==> config.mk <==
export PLATFORM = ihp-sg13g2
export DESIGN_NAME = hazard_control_unit
export DESIGN_NICKNAME = d
export VERILOG_FILES = /design/src/rtl/pipeline_pkg.sv /design/src/rtl/hazard_control_unit_checker.sv /design/src/rtl/muldiv_busy_tracker.sv /design/src/rtl/hazard_control_unit.sv
export SDC_FILE = /design/constraint.sdc
export NUM_CORES = 1
export LEC_CHECK = 0
export BUFFER_PORTS_ARGS = -buffer_cell sg13g2_buf_1
export CAP_MARGIN = 10
export CORE_AREA = 35 35 98 101
export CTS_CLUSTER_DIAMETER = 100
export CTS_CLUSTER_SIZE = 4
export DETAILED_ROUTE_END_ITERATION = 10
export DIE_AREA = 0 0 133 136
export GPL_TIMING_DRIVEN = 0
export PLACE_DENSITY = 0.51
export SYNTH_ARGS = -nofsm -noshare
export SYNTH_HDL_FRONTEND = slang
export SYNTH_SLANG_ARGS = --single-unit
==> constraint.sdc <==
create_clock -name clk -period 0.8 [get_ports clk]
set_input_delay 0.12 -clock clk [delete_from_list [all_inputs] [get_ports clk]]
set_output_delay 0.12 -clock clk [all_outputs]
set_load 0.005 [all_outputs]
==> src/rtl/pipeline_pkg.sv <==
// ---------------------------------------------------------------------------
// pipeline_pkg
// Shared definitions for the 5-stage MIPS-32 pipeline control slice.
//   - md_state_e     : mul/div occupancy FSM states (RUN, MD_BUSY)
//   - MUL_CYCLES_DEF : default EX occupancy of MULT/MULTU, start cycle included
//   - DIV_CYCLES_DEF : default EX occupancy of DIV/DIVU, start cycle included
//   - NOP_INSTR      : encoding the flush paths load into IF/ID (sll $0,$0,0)
//   - md_load_value  : busy-counter preload for a given mul/div kind
// ---------------------------------------------------------------------------
package pipeline_pkg;

    typedef enum logic [0:0] {
        ST_RUN     = 1'b0,
        ST_MD_BUSY = 1'b1
    } md_state_e;

    localparam int MUL_CYCLES_DEF = 4;
    localparam int DIV_CYCLES_DEF = 32;

    localparam logic [31:0] NOP_INSTR = 32'h0000_0000;

    // Busy counter preload: the start cycle itself is not counted.
    function automatic int md_load_value(input logic is_div, input int mul_cycles,
                                         input int div_cycles);
        if (is_div) begin
            return div_cycles - 1;
        end else begin
            return mul_cycles - 1;
        end
    endfunction

endpackage

==> src/rtl/hazard_control_unit_checker.sv <==
// ---------------------------------------------------------------------------
// hazard_control_unit_checker
// Simulation-only properties for the hazard control unit.
// Ports:
//   clk, rst_n         : clock and synchronous active-low reset
//   MulDiv_Busy        : mul/div unit occupied
//   ID_EX_MulDiv_Start : mul/div instruction in EX this cycle
// ---------------------------------------------------------------------------
module hazard_control_unit_checker (
    input logic clk,
    input logic rst_n,
    input logic MulDiv_Busy,
    input logic ID_EX_MulDiv_Start
);

    // A second mul/div may not reach EX while the unit is still occupied.
    a_no_start_while_busy: assert property (
        @(posedge clk) disable iff (!rst_n) !(MulDiv_Busy && ID_EX_MulDiv_Start)
    );

endmodule

==> src/rtl/muldiv_busy_tracker.sv <==
// ---------------------------------------------------------------------------
// muldiv_busy_tracker
// Tracks occupancy of the multi-cycle multiply/divide unit.
// A start moves RUN -> MD_BUSY and preloads the counter with N-1; the FSM
// returns to RUN on the edge where the counter reads 1, so busy is high for
// exactly N-1 cycles after the start cycle. A start seen while busy is
// ignored (the unit is already committed).
// Ports:
//   clk    : clock, rising edge
//   rst_n  : synchronous active-low reset
//   start  : mul/div instruction in EX this cycle
//   is_div : qualifies start, 1 = divide, 0 = multiply
//   busy   : registered, unit occupied
// ---------------------------------------------------------------------------
module muldiv_busy_tracker
    import pipeline_pkg::*;
#(
    parameter int MUL_CYCLES = MUL_CYCLES_DEF,
    parameter int DIV_CYCLES = DIV_CYCLES_DEF,
    parameter int CNT_W      = 6
) (
    input  logic clk,
    input  logic rst_n,
    input  logic start,
    input  logic is_div,
    output logic busy
);

    localparam logic [CNT_W-1:0] CNT_ONE  = CNT_W'(1);
    localparam logic [CNT_W-1:0] MUL_LOAD = CNT_W'(md_load_value(1'b0, MUL_CYCLES, DIV_CYCLES));
    localparam logic [CNT_W-1:0] DIV_LOAD = CNT_W'(md_load_value(1'b1, MUL_CYCLES, DIV_CYCLES));

    md_state_e        state_r;
    logic [CNT_W-1:0] cnt_r;
    logic             busy_r;

    // Occupancy FSM, countdown and registered busy flag.
    always_ff @(posedge clk) begin
        if (!rst_n) begin
            state_r <= ST_RUN;
            cnt_r   <= '0;
            busy_r  <= 1'b0;
        end else begin
            case (state_r)
                ST_RUN: begin
                    if (start) begin
                        state_r <= ST_MD_BUSY;
                        cnt_r   <= is_div ? DIV_LOAD : MUL_LOAD;
                        busy_r  <= 1'b1;
                    end else begin
                        state_r <= ST_RUN;
                        cnt_r   <= '0;
                        busy_r  <= 1'b0;
                    end
                end
                ST_MD_BUSY: begin
                    // Starts are ignored here; branches never cancel the unit.
                    cnt_r <= cnt_r - CNT_ONE;
                    if (cnt_r == CNT_ONE) begin
                        state_r <= ST_RUN;
                        busy_r  <= 1'b0;
                    end else begin
                        state_r <= ST_MD_BUSY;
                        busy_r  <= 1'b1;
                    end
                end
                default: begin
                    state_r <= ST_RUN;
                    cnt_r   <= '0;
                    busy_r  <= 1'b0;
                end
            endcase
        end
    end

    assign busy = busy_r;

endmodule

==> src/rtl/hazard_control_unit.sv <==
// ---------------------------------------------------------------------------
// hazard_control_unit
// Stall/flush controller at the decode/execute boundary of the MIPS-32
// pipeline. Detects load-use hazards forwarding cannot cover, holds back
// HI/LO readers and new mul/div ops while the mul/div unit is occupied, and
// flushes the wrong-path instructions when a branch resolves taken.
// Optional feature: define HAZARD_STATS_EN to add the Stall_Cycles counter.
// Ports:
//   clk, rst_n                   : clock, synchronous active-low reset
//   ID_EX_MemRead, ID_EX_Reg_Rt  : load in EX and its destination
//   IF_ID_Reg_Rs, IF_ID_Reg_Rt   : sources of the ID instruction
//   IF_ID_Uses_Rt                : ID instruction reads Rt
//   IF_ID_Reads_HiLo             : ID instruction is MFHI/MFLO
//   IF_ID_Is_MulDiv              : ID instruction is a mul/div
//   ID_EX_MulDiv_Start, ID_EX_Is_Div : mul/div starting in EX, kind
//   Branch_Taken                 : branch/jump resolved taken in EX
//   PC_Write, IF_ID_Write        : load enables (low during a stall)
//   IF_ID_Flush, ID_EX_Flush     : bubble controls
//   MulDiv_Busy                  : registered, mul/div unit occupied
//   Stall_Cycles                 : saturating stall count (HAZARD_STATS_EN)
// ---------------------------------------------------------------------------
module hazard_control_unit
    import pipeline_pkg::*;
#(
    parameter int MUL_CYCLES = MUL_CYCLES_DEF,
    parameter int DIV_CYCLES = DIV_CYCLES_DEF,
    parameter int CNT_W      = 6
) (
    input  logic       clk,
    input  logic       rst_n,
    input  logic       ID_EX_MemRead,
    input  logic [4:0] ID_EX_Reg_Rt,
    input  logic [4:0] IF_ID_Reg_Rs,
    input  logic [4:0] IF_ID_Reg_Rt,
    input  logic       IF_ID_Uses_Rt,
    input  logic       IF_ID_Reads_HiLo,
    input  logic       IF_ID_Is_MulDiv,
    input  logic       ID_EX_MulDiv_Start,
    input  logic       ID_EX_Is_Div,
    input  logic       Branch_Taken,
    output logic       PC_Write,
    output logic       IF_ID_Write,
    output logic       IF_ID_Flush,
    output logic       ID_EX_Flush,
    output logic       MulDiv_Busy
`ifdef HAZARD_STATS_EN
    ,
    output logic [31:0] Stall_Cycles
`endif
);

    logic busy_s;
    logic load_use_s;
    logic md_hazard_s;
    logic stall_s;

    muldiv_busy_tracker #(
        .MUL_CYCLES (MUL_CYCLES),
        .DIV_CYCLES (DIV_CYCLES),
        .CNT_W      (CNT_W)
    ) u_tracker (
        .clk    (clk),
        .rst_n  (rst_n),
        .start  (ID_EX_MulDiv_Start),
        .is_div (ID_EX_Is_Div),
        .busy   (busy_s)
    );

    hazard_control_unit_checker u_checker (
        .clk                (clk),
        .rst_n              (rst_n),
        .MulDiv_Busy        (busy_s),
        .ID_EX_MulDiv_Start (ID_EX_MulDiv_Start)
    );

    assign MulDiv_Busy = busy_s;

    // Hazard detection and pipeline control; a taken branch overrides any stall
    // because the ID instruction is on the wrong path.
    always_comb begin
        load_use_s  = 1'b0;
        md_hazard_s = 1'b0;
        stall_s     = 1'b0;
        if (ID_EX_MemRead && (ID_EX_Reg_Rt != 5'd0) &&
            ((ID_EX_Reg_Rt == IF_ID_Reg_Rs) ||
             (IF_ID_Uses_Rt && (ID_EX_Reg_Rt == IF_ID_Reg_Rt)))) begin
            load_use_s = 1'b1;
        end else begin
            load_use_s = 1'b0;
        end
        // A start in EX this cycle already blocks HI/LO readers behind it.
        if ((IF_ID_Reads_HiLo || IF_ID_Is_MulDiv) && (busy_s || ID_EX_MulDiv_Start)) begin
            md_hazard_s = 1'b1;
        end else begin
            md_hazard_s = 1'b0;
        end
        if ((load_use_s || md_hazard_s) && !Branch_Taken) begin
            stall_s = 1'b1;
        end else begin
            stall_s = 1'b0;
        end
        PC_Write    = !stall_s;
        IF_ID_Write = !stall_s;
        IF_ID_Flush = Branch_Taken;
        ID_EX_Flush = stall_s || Branch_Taken;
    end

`ifdef HAZARD_STATS_EN
    logic [31:0] stall_cycles_r;

    // Saturating count of cycles in which the front end was held.
    always_ff @(posedge clk) begin
        if (!rst_n) begin
            stall_cycles_r <= 32'd0;
        end else if (stall_s && (stall_cycles_r != 32'hFFFF_FFFF)) begin
            stall_cycles_r <= stall_cycles_r + 32'd1;
        end else begin
            stall_cycles_r <= stall_cycles_r;
        end
    end

    assign Stall_Cycles = stall_cycles_r;
`endif

endmodule

==> After elaboration in Yosys (flattened, before gate mapping) <==
Index checks and enable logic that the tools add are counted.
{ "totals": {"regBits": 7, "latch_bits": 0, "ramBits": 0, "rom_bits": 0, "mem_count": 0} }
{ "op_classes": {"addsub": 1, "multipliers": 0, "div_mod_pow": 0, "order_cmp": 0, "eq_ne": 3, "shifts": 0, "mux": 9, "bitwise_logic": 1, "reduce_logical": 13} }
{ "ops": {"columns": ["cell", "n"], "rows": [
  ["one-hot mux 6 bit (2 select lines)", 1],
  ["equality test 5 bit", 2],
  ["equality test 6 x 1 -> 1 bit (second input constant)", 1],
  ["2-to-1 mux 6 bit", 1],
  ["subtractor 6 x 1 -> 6 bit (second input constant)", 1],
  ["logical AND 1 bit", 5],
  ["logical OR 1 bit", 5],
  ["2-to-1 mux 1 bit", 5],
  ["2-to-1 mux 5 bit", 1],
  ["nonzero test 5 bit", 1],
  ["zero test 1 bit", 2],
  ["one-hot mux 1 bit (2 select lines)", 1],
  ["NOT 1 bit", 1]
]} }

==> Logic depth before layout (Yosys ltp) <==
Gate-level depths: netlist of the first run.
{ "depth": {"word_depth": 9, "ltp_mapped": 6, "ltp_nobuf": 5} }

==> By module <==
Synthesis of the first run repeated with hierarchy kept, for this count alone.
{ "unflattened": {"hier_cells": 56, "area_unflattened_um2": 883.6} }
{ "modules_own_cells": {"columns": ["mod", "n_inst", "cells_per_inst", "area_per_inst_um2"], "rows": [
  ["muldiv_busy_tracker", 1, 32, 589.7],
  ["hazard_control_unit", 1, 24, 293.9]
]} }

==> Worst setup path before layout of the first run <==
OpenSTA, ideal clock, no wires.
{ "synth_timing": {"path_kind": "input-to-output", "start": "input port ID_EX_Reg_Rt[3]", "end": "output port PC_Write", "t_arrival_ns": 0.705, "setup_slack_ns": -0.025, "stages": 6, "path_cell_list": "xor2_1 > nor4_2 > a22oi_1 > o21ai_1 > nand2b_1 > buf_1"} }
{ "synth_via": {"elab_chain_cells": 9, "elab_cells_between_ends": 12} }
{ "synth_lines": {"columns": ["element", "line_no", "source"], "rows": [
  ["start, declared", "hazard_control_unit.sv:32", "input logic [4:0] ID_EX_Reg_Rt,"],
  ["equality test 5 bit", "hazard_control_unit.sv:86", "(IF_ID_Uses_Rt && (ID_EX_Reg_Rt == IF_ID_Reg_Rt)))) begin"],
  ["logical AND 1 bit", "hazard_control_unit.sv:86", null],
  ["logical OR 1 bit", "hazard_control_unit.sv:85", "((ID_EX_Reg_Rt == IF_ID_Reg_Rs) ||"],
  ["logical AND 1 bit *", "hazard_control_unit.sv:84", "if (ID_EX_MemRead && (ID_EX_Reg_Rt != 5'd0) &&"],
  ["2-to-1 mux 1 bit *", "hazard_control_unit.sv:84", null],
  ["logical OR 1 bit *", "hazard_control_unit.sv:97", "if ((load_use_s || md_hazard_s) && !Branch_Taken) begin"],
  ["logical AND 1 bit *", "hazard_control_unit.sv:97", null],
  ["2-to-1 mux 1 bit *", "hazard_control_unit.sv:97", null],
  ["zero test 1 bit *", null, null],
  ["end, declared", "hazard_control_unit.sv:41", "output logic PC_Write,"]
]} }
Mark *: on every way between the ends. The rest lies on a longest branch, timed or not.

==> Worst setup path in the final report of the first run <==
{ "layout_timing": {"start": "input port ID_EX_Reg_Rt[2]", "end": "output port PC_Write"} }
{ "layout_via": {"elab_chain_cells": 9, "elab_cells_between_ends": 12} }
{ "layout_lines": {"columns": ["element", "line_no", "source"], "rows": [
  ["equality test 5 bit", "hazard_control_unit.sv:86", null],
  ["logical AND 1 bit", "hazard_control_unit.sv:86", null],
  ["logical OR 1 bit", "hazard_control_unit.sv:85", null],
  ["logical AND 1 bit *", "hazard_control_unit.sv:84", null],
  ["2-to-1 mux 1 bit *", "hazard_control_unit.sv:84", null],
  ["logical OR 1 bit *", "hazard_control_unit.sv:97", null],
  ["logical AND 1 bit *", "hazard_control_unit.sv:97", null],
  ["2-to-1 mux 1 bit *", "hazard_control_unit.sv:97", null],
  ["zero test 1 bit *", "hazard_control_unit.sv:102", "PC_Write = !stall_s;"]
]} }
Marked as above.

==> qor.yml, run 1 <==
hold_buffers: 0
worstSetupEndpointType: "output pin"
synthDominantCellAreaShare_pct: 38.7
antenna_cells: 0
die_w_um: 133
dp_hpwl_um: 2210
multi_input_area_um2: 543
avgSynthCellArea_um2: 16.1
gp_congestion: 0.555
crit_chain: "buf_16, xor2_1, nor4_2, a22oi_1, o21ai_1, nand2b_1, buf_1, buf_2"
slew_headroom_pct: 95.3
layout_min_cycle_time_ps: 1010
wl_per_cell_um: 25.9
post-route-period-util_pct: 126
p_leak_nw: 160
grt_pass1_wl_um: 3540
switching_share_pct: 20.8
ios: 29
setup_viol: 3
worst_path_largest_cell_delay_ps: 150
violations: "negative setup slack"
placed_cells: 90
finalHoldViolations: 0
startpoint_type: "primary input"
n_tap_cell: 0
instances_no_fill: 97
clk_path_buf_depth: 2
p_per_area_mw_per_mm2: 683
synth.distinct_cells: 20
power_mw: 0.888
syn_inst: 55
fmax_ghz: 0.995
insertion_delay_ps: 150
fin_ws_ps: -205
fin_skew_ps: 4.62
vias_per_cell: 4.64
dr.pass1.iters: 3
metal2_length_um: 1100
drv_fanout: 0
slew_viol_final: 0
coreArea_mm2: 0.00380
vias: 450
dieArea_mm2: 0.0181
placed_area_mm2: 0.00114
design_area_mm2: 0.00130
worstPathRequired_ps: 680
syn2layout_area_growth_pct: 46.9
r2r_slack_ps: 50
ys.warnings.count: 1
synth_area_um2: 885
worst_slew_pin_slew_ps: 118
rsz0062_at_grt: "yes"
seq_area_frac_synth_pct: 38.7
antenna_found_initial: 0
grt_max_degree: 9
seqCellArea_um2: 350
yosysMostFrequentCell: "xor2_1"
slowest_stage: "nor4_2"
p_int_mw: 0.703
synthFlopType: "dfrbpq_1"
power_switching_mw: 0.185
die_h_um: 136
wl_metal4_um: 14
portBuffers: 28
hold_class: "primary input to flip-flop"
start_util_pct: 23.3
fp-row-count: 16
peakVddDrop_v: 0.00216
gr-total-overflow: 0
num-fill-cells: 266
clockPowerShare_pct: 18.1
drive_gt1_share_pct: 20.6
yosys-top-cells-area: "dfrbpq_1 (39%), xor2_1 (15%), xnor2_1 (9.8%), a21oi_1 (5.1%), nor3_1 (3.1%)"
synth_common_cells: "xor2_1 (9), dfrbpq_1 (7), xnor2_1 (6)"
crit_type: "primary input to output pin"
grtUsageTotal_pct: 1.92
crit_fanout: 3
worst-path-buf-inv: 3
dp_slack_ps: -264
route.detailed.drc: 0
clockRootBuffer: "buf_2"
p_seq_share_pct: 59.4
cts-htree-levels: 1
crit_arrival_ps: 890
cts_tree: "built"
cts.reportedPaths.clkPinSlew_ps: 50
cap_violations: 0
drt-total-wl_um: 2510
grt_pass1_vias: 490
drt_iter0_markers: 11
yosys.area.top_type: "dfrbpq_1"
synth-seq-cells: 7
cts_inserted_buffers: 3
drtAntennaViolNets: 0
clkSinkCount: 7
pwr-share-comb_pct: 22.5
routed-wl-metal3_um: 1390
critical_path.top_delay_family: "simple AND/OR/NAND/NOR gates"
nets: 122
status: "finished, violations left"
## metal layers
layer / track usage (%) / up-vias / share of wire (%)
Metal1: - / 267 / -
Metal2: 3.75 / 177 / 44
Metal3: 3.89 / 6 / 55
Metal4: 0 / 0 / 0.56
Metal5: 0 / - / 0
## placed cells by master (no fill, tap or decap)
| cell | count |
|---|---|
| inv_1 | 1 |
| a21oi_1 | 5 |
| or2_1 | 2 |
| buf_1 | 27 |
| buf_8 | 2 |
| buf_16 | 1 |
| xnor2_1 | 6 |
| nor3_1 | 1 |
| or4_1 | 1 |
| nand2b_1 | 2 |
| nor2_2 | 1 |
| tiehi | 7 |
| buf_2 | 7 |
| nor2b_1 | 1 |
| o21ai_1 | 3 |
| a22oi_1 | 1 |
| dfrbpq_2 | 4 |
| and2_1 | 2 |
| xor2_1 | 9 |
| and3_1 | 1 |
| dfrbpq_1 | 3 |
| nor3_2 | 3 |
| mux2_1 | 1 |
| nand2_1 | 3 |
| nor4_2 | 1 |
| nor2_1 | 1 |
| nor2b_2 | 1 |
## what timing repair did
| action | in CTS | in global routing |
|---|---|---|
| setup buffers | 0 | 3 |
| setup endpoints to repair | 4 | 5 |
| pin swaps | 6 | 2 |
| endpoints found under the hold margin | 0 | 0 |
| resized for setup | 15 | 5 |
## cell families (layout without fill, tap and decap cells)
kind of cell	Yosys count	in the layout	share of synthesized area, %
AOI/OAI and AO/OA	9	9	9.42
other	1	7	0.820
buffers and inverters	2	38	1.64
and+or+nand+nor	20	20	22.7
muxes	1	1	2.05
DFF	7	7	38.7
xor gates and xnor gates	15	15	24.6
## power groups by stage
stage	Combinational [mW]	Clock, mW	Sequential (mW)
after floorplan	0.102	0	0.524
after global placement	0.158	0	0.529
after detailed placement	0.169	0	0.524
after CTS	0.193	0.168	0.523
after global routing	0.218	0.179	0.530
final	0.200	0.161	0.528
## final timing paths
kind	startpoint	depth (start not counted)	to
worst max-delay path	ID_EX_Reg_Rt[2]	8	PC_Write
worst min register to register	u_tracker.state_r	2	u_tracker.cnt_r[2]
worst min-delay path	rst_n	2	u_tracker.cnt_r[1]
worst max register to register	u_tracker.cnt_r[1]	4	u_tracker.cnt_r[4]
## cell type report
cell class	count	share of cell area (%)
repair buffers	32	23.8
tie cells	7	3.91
clock inverters	1	0.418
flip-flops and latches	7	26.9
plain buffers	2	1.12
multi-input cells	45	41.7
clock buffers	3	2.09
## through the flow
step | setup TNS (ps) | util [%] | hold WS [ps]
after floorplan | -14.8 | - | 207
after global placement | -614 | 29.8 | 314
after detailed placement | -703 | 30.0 | 327
after CTS | -560 | 33.3 | 162
after global routing | -755 | 34.2 | 157
final | -533 | 34.2 | 156
## state kept, by name (all words and copies together), names as in the netlist
register / cells
u_tracker.cnt_r: 6
u_tracker.state_r: 1
(Power assumes the default switching activity.)
==> run 2: changes to the inputs <==
Settings changed: RECOVER_POWER from default to 100.
==> run 2 against run 1 <==
Effect of this change:
- the flow still finishes with violations (negative setup slack)
- final cell count did not move
- register-to-register slack got worse by 70 ps
- non-clock buffer count stayed put
- clock skew about the same
- clock power barely moved
- critical path type unchanged
- highest routed layer unchanged
- combinational power is essentially flat
- count of clock-buffer cells in the layout stayed put
- first-iteration DRC count down 36%
==> qor.yml, run 2 (same netlist as run 1, synthesis figures left out) <==
drive_gt1_share_pct: 17.5  # was 20.6%
holdWs_ps: 156  # about the same
die_w_um: 133  # unchanged
p_int_mw: 0.699  # was 0.703 mW
hold_class: "primary input to flip-flop"  # unchanged
grt_pass1_vias: 490  # unchanged
antenna_cells: 0  # unchanged
largest_reg_flops: 6  # unchanged
cap_violations: 0  # unchanged
grt_max_degree: 9  # unchanged
largest-register: "u_tracker.cnt_r"  # unchanged
worstPathRequired_ps: 680  # about the same
layout_common_cells: "buf_1 (27), xor2_1 (9), buf_2 (7), tiehi (7), xnor2_1 (6)"  # unchanged
clk_path_buf_depth: 2  # unchanged
drv_fanout: 0  # unchanged
vias_per_cell: 4.63  # was 4.64
largest_registers: "u_tracker.cnt_r: 6 flops, u_tracker.state_r: 1 flops"  # unchanged
drt_iter0_markers: 7  # was 11
p_seq_share_pct: 59.4  # about the same
grt_pass1_wl_um: 3540  # unchanged
slew_viol_final: 0  # unchanged
r2r_slack_ps: -20  # was 50 ps
r2r-end: "u_tracker.cnt_r[4]"  # unchanged
wl_per_cell_um: 25.9  # about the same
ios: 29  # unchanged
fin_skew_ps: 4.49  # was 4.62 ps
portBuffers: 28  # unchanged
dieArea_mm2: 0.0181  # unchanged
fin_ws_ps: -205  # unchanged
switching_share_pct: 20.8  # about the same
vias: 449  # was 450
slowest_stage: "nor4_2"  # unchanged
startpoint_type: "primary input"  # unchanged
layout_commonest_cell: "buf_1"  # unchanged
grtUsagemetal3_pct: 3.89  # unchanged
pwr-share-comb_pct: 22.5  # about the same
r2r_cells: 4  # unchanged
top_usage_layer: "Metal3"  # unchanged
post-route-period-util_pct: 126  # unchanged
cts-htree-levels: 1  # unchanged
cts.reportedPaths.clkPinSlew_ps: 50  # about the same
finalHoldViolations: 0  # unchanged
syn2layout_area_growth_pct: 45.7  # was 46.9%
insertion_delay_ps: 150  # about the same
dp_slack_ps: -264  # unchanged
die_h_um: 136  # unchanged
drt-total-wl_um: 2510  # about the same
power_switching_mw: 0.184  # was 0.185 mW
nets: 122  # unchanged
grtUsageTotal_pct: 1.92  # unchanged
setup_viol: 4  # was 3
dp_hpwl_um: 2210  # unchanged
layout_min_cycle_time_ps: 1010  # unchanged
clockRootBuffer: "buf_2"  # unchanged
slew_headroom_pct: 93.1  # was 95.3%
fp-row-count: 16  # unchanged
dr.pass1.iters: 3  # unchanged
use_metal4_pct: 0  # unchanged
clockPowerShare_pct: 18.2  # was 18.1%
tns_ps: -563  # was -533 ps
worst_slew_pin_slew_ps: 174  # was 118 ps
p_per_area_mw_per_mm2: 685  # was 683 mW/mm^2
wl_metal4_um: 4  # was 14 um
gp_congestion: 0.555  # unchanged
antenna_found_initial: 0  # unchanged
holdPathStages: 2  # unchanged
n_tap_cell: 0  # unchanged
routed-wl-metal3_um: 1390  # about the same
crit_arrival_ps: 890  # about the same
start_util_pct: 23.3  # unchanged
route.detailed.drc: 0  # unchanged
cts_inserted_buffers: 3  # unchanged
p_leak_nw: 160  # about the same
clkSinkCount: 7  # unchanged
status: "finished, violations left"  # unchanged
rsz0062_at_grt: "yes"  # unchanged
worstSetupEndpointType: "output pin"  # unchanged
crit_type: "primary input to output pin"  # unchanged
num-fill-cells: 269  # was 266
metal2_length_um: 1110  # was 1100 um
peakVddDrop_v: 0.00349  # was 0.00216 V
violations: "negative setup slack"  # unchanged
worst_path_largest_cell_delay_ps: 150  # about the same
crit_chain: "buf_16, xor2_1, nor4_2, a22oi_1, o21ai_1, nand2b_1, buf_1, buf_2"  # unchanged
fin_util_pct: 33.9  # was 34.2%
crit_fanout: 3  # unchanged
gr-total-overflow: 0  # unchanged
r2r-start: "u_tracker.cnt_r[1]"  # unchanged
cts_tree: "built"  # unchanged
hold_buffers: 0  # unchanged
min_to: "u_tracker.cnt_r[1]"  # unchanged
hold_start: "rst_n"  # unchanged
use_metal2_pct: 3.75  # unchanged
fmax_ghz: 0.995  # unchanged
power_mw: 0.883  # was 0.888 mW
drtAntennaViolNets: 0  # unchanged
coreArea_mm2: 0.00380  # unchanged
## run 2: changes by cell type in the layout (fill, tap and decap cells not counted)
cell	change
dfrbpq_1	+2
dfrbpq_2	-2
nor3_1	+1
nor3_2	-1
## run 2: repair_timing
| action | 4_1_cts | 5_1_grt |
|---|---|---|
| pin swaps | 6 | 2 |
| setup buffers | 0 | 3 |
| resized for setup | 15 | 5 |
| endpoints found under the setup margin | 4 | 5 |
## run 2: area by class of cell
cell class	count	area, um^2	area share, %
multi-input combinational	45	535	41.5
sequential	7	347	26.9
timing repair buffer	32	310	24.1
tie	7	50.8	3.94
clock buffer	3	27.2	2.11
buffer	2	14.5	1.13
clock inverter	1	5.44	0.422
## run 2: layer usage
metal	vias to the layer above	part of all wire (%)
Metal3	2	56
Metal1	267	-
Metal4	0	0.16
Metal5	-	0
Metal2	180	44
## run 2: power by group through the flow
| stage | combinational (mW) | clock, mW | sequential, mW |
|---|---|---|---|
| floorplan | 0.102 | 0 | 0.524 |
| global placement | 0.158 | 0 | 0.529 |
| detailed placement | 0.169 | 0 | 0.524 |
| CTS | 0.193 | 0.168 | 0.523 |
| global route | 0.217 | 0.179 | 0.526 |
| finish | 0.198 | 0.160 | 0.525 |
## run 2: worst max path at each step
| stage | cells past startpoint | slack (ps) | endpoint | startpoint |
|---|---|---|---|---|
| after floorplan | 6 | -10 | PC_Write | ID_EX_Reg_Rt[3] |
| after global placement | 8 | -240 | PC_Write | ID_EX_Reg_Rt[4] |
| after detailed placement | 8 | -260 | PC_Write | ID_EX_Reg_Rt[3] |
| after CTS | 8 | -210 | PC_Write | ID_EX_Reg_Rt[2] |
| after global routing | 8 | -290 | PC_Write | ID_EX_Reg_Rt[2] |
| final | 8 | -210 | PC_Write | ID_EX_Reg_Rt[2] |
## run 2: critical path: cells and delay by family
| family | cells | cell delay [ps] |
|---|---|---|
| compound gates | 2 | 210 |
| xor+xnor | 1 | 110 |
| simple gates | 2 | 240 |
| buf+inv | 3 | 220 |
## run 2: stage by stage
step | cells | area, um^2
after floorplan | 61 | 929
after global placement | 89 | 1130
after detailed placement | 90 | 1140
after CTS | 94 | 1270
after global routing | 97 | 1290
final | 97 | 1290
==> run 3: changes to the inputs <==
Settings changed: PLACE_DENSITY 0.51 to 0.49.
Clock period 0.8 ns to 1 ns, I/O delays scaled along.
==> run 3 against run 2 <==
Effect of this change:
- the flow still finishes with violations (negative setup slack)
- sequential power is 21% lower
- core utilization grew 0.38 points
- highest routed layer is now Metal3
- largest cell class unchanged
- worst hold slack better by 25 ps
- register-to-register slack better by 210 ps
- combinational power shrank 19%
- design area increased by 1.1%
- first-iteration DRC count is 100% lower
- final cell count is 1.0% lower
- critical endpoint unchanged
- largest power group unchanged
- power fell by 20%
- die area did not move
- clock skew increased by 1.5 ps
- worst setup slack better by 140 ps
==> qor.yml, run 3 (same netlist as run 1, synthesis figures left out) <==
status: "finished, violations left"  # unchanged
violations: "negative setup slack"  # unchanged
setup_viol: 3  # was 4
insertion_delay_ps: 160  # was 150 ps
placed_area_mm2: 0.00114  # unchanged
clk_path_buf_depth: 2  # unchanged
largest-register: "u_tracker.cnt_r"  # unchanged
fp-row-count: 16  # unchanged
antenna_found_initial: 0  # unchanged
holdWs_ps: 181  # was 156 ps
crit_path_end: "PC_Write"  # unchanged
largest_reg_flops: 6  # unchanged
dieArea_mm2: 0.0181  # unchanged
r2r_cells: 4  # unchanged
grtUsageTotal_pct: 1.90  # was 1.92%
vias_per_cell: 4.66  # was 4.63
cts-htree-levels: 1  # unchanged
fin_util_pct: 34.3  # was 33.9%
largest_registers: "u_tracker.cnt_r: 6 flops, u_tracker.state_r: 1 flops"  # unchanged
grt_pass1_wl_um: 3410  # was 3540 um
startpoint: "ID_EX_Reg_Rt[3]"  # was ID_EX_Reg_Rt[2]
drt-total-wl_um: 2480  # was 2510 um
drv_fanout: 0  # unchanged
vias: 447  # was 449
grt_pass1_vias: 490  # unchanged
worstPathRequired_ps: 850  # was 680 ps
drt_iter0_markers: 0  # was 7
startpoint_type: "primary input"  # unchanged
rsz0062_at_grt: "yes"  # unchanged
finalHoldViolations: 0  # unchanged
post-route-period-util_pct: 107
hold_class: "primary input to flip-flop"  # unchanged
power_mw: 0.705  # was 0.883 mW
design_area_mm2: 0.00130  # was 0.00129 mm^2
ios: 29  # unchanged
p_leak_nw: 163  # was 160 nW
slew_headroom_pct: 94.2  # was 93.1%
fin_skew_ps: 5.98  # was 4.49 ps
route.detailed.drc: 0  # unchanged
antenna_cells: 0  # unchanged
clkSinkCount: 7  # unchanged
crit_fanout: 3  # unchanged
gr-total-overflow: 0  # unchanged
die_h_um: 136  # unchanged
p_per_area_mw_per_mm2: 541  # was 685 mW/mm^2
syn2layout_area_growth_pct: 47.3  # was 45.7%
n_tap_cell: 0  # unchanged
crit_type: "primary input to output pin"  # unchanged
worst_slew_pin_slew_ps: 146  # was 174 ps
layout_common_cells: "buf_1 (25), xor2_1 (9), buf_2 (7), tiehi (7)"  # was buf_1 (27), xor2_1 (9), buf_2 (7), tiehi (7), xnor2_1 (6)
cts.reportedPaths.clkPinSlew_ps: 40  # was 50 ps
slew_viol_final: 0  # unchanged
layout_commonest_cell: "buf_1"  # unchanged
peakVddDrop_v: 0.00115  # was 0.00349 V
dp_hpwl_um: 2130  # was 2210 um
portBuffers: 28  # unchanged
drive_gt1_share_pct: 14.6  # was 17.5%
fin_ws_ps: -69.7  # was -205 ps
r2r-start: "u_tracker.cnt_r[0]"  # was u_tracker.cnt_r[1]
layout_min_cycle_time_ps: 1070
grt_max_degree: 9  # unchanged
r2r_slack_ps: 190  # was -20 ps
clockRootBuffer: "buf_2"  # unchanged
worstSetupEndpointType: "output pin"  # unchanged
hold_buffers: 0  # unchanged
nets: 121  # was 122
r2r-end: "u_tracker.cnt_r[4]"  # unchanged
dr.pass1.iters: 1  # was 3
start_util_pct: 23.3  # unchanged
cts_tree: "built"  # unchanged
drtAntennaViolNets: 0  # unchanged
cap_violations: 0  # unchanged
die_w_um: 133  # unchanged
cts_inserted_buffers: 3  # unchanged
fmax_ghz: 0.935
num-fill-cells: 255  # was 269
wl_per_cell_um: 25.8  # was 25.9 um
coreArea_mm2: 0.00380  # unchanged
crit_arrival_ps: 920  # was 890 ps
gp_congestion: 0.551  # was 0.555
run 3: area by class of cell:
class	count	area [um^2]	share of cell area (%)
multi-input cells	45	521	39.9
flip-flops and latches	7	345	26.4
repair buffers	31	341	26.1
tie cells	7	50.8	3.89
clock buffers	3	27.2	2.09
plain buffers	2	14.5	1.11
clock inverters	1	5.44	0.417
run 3: repair_timing:
| action | CTS | global route |
|---|---|---|
| setup buffers | 0 | 2 |
| endpoints found under the setup margin | 3 | 3 |
| pin swaps | 8 | 3 |
| endpoints found under the hold margin | 0 | 0 |
| resized for setup | 13 | 3 |
run 3: worst max-delay path: stages:
cell	delay, ps
buf_16	60
xor2_1	100
nor4_2	150
a22oi_1	90
o21ai_1	130
nand2b_1	90
buf_1	70
buf_2	70
run 3: metal layers:
layer,track usage [%],up-vias,wire (um)
Metal1,-,265,-
Metal2,3.80,182,1100
Metal3,3.77,0,1380
Metal4,0,0,0
Metal5,0,-,0
run 3: through the flow:
step                setup slack, ps  std cells  TNS (ps)
CTS                           -57.0         94     -91.8
global route                   -137         96      -304
detailed placement             -118         90      -247
floorplan                       115         61         0
finish                        -69.7         96      -104
global placement               -105         89      -207
run 3: where the power goes:
part | switching, mW | internal (mW) | total, mW
Clock | 0.0675 | 0.0622 | 0.130
Sequential | 0.0117 | 0.404 | 0.416
Combinational | 0.0651 | 0.0949 | 0.160
run 3: worst min path at each step:
stage                       start                  to  slack [ps]  cells after the start
3_5_place_dp                rst_n  u_tracker.cnt_r[1]         350                      2
2_1_floorplan               rst_n  u_tracker.cnt_r[1]         240                      1
5_1_grt                     rst_n  u_tracker.cnt_r[1]         180                      2
6_report                    rst_n  u_tracker.cnt_r[1]         180                      2
3_3_place_gp   u_tracker.cnt_r[4]  u_tracker.cnt_r[4]         340                      2
4_1_cts                     rst_n  u_tracker.cnt_r[1]         190                      2
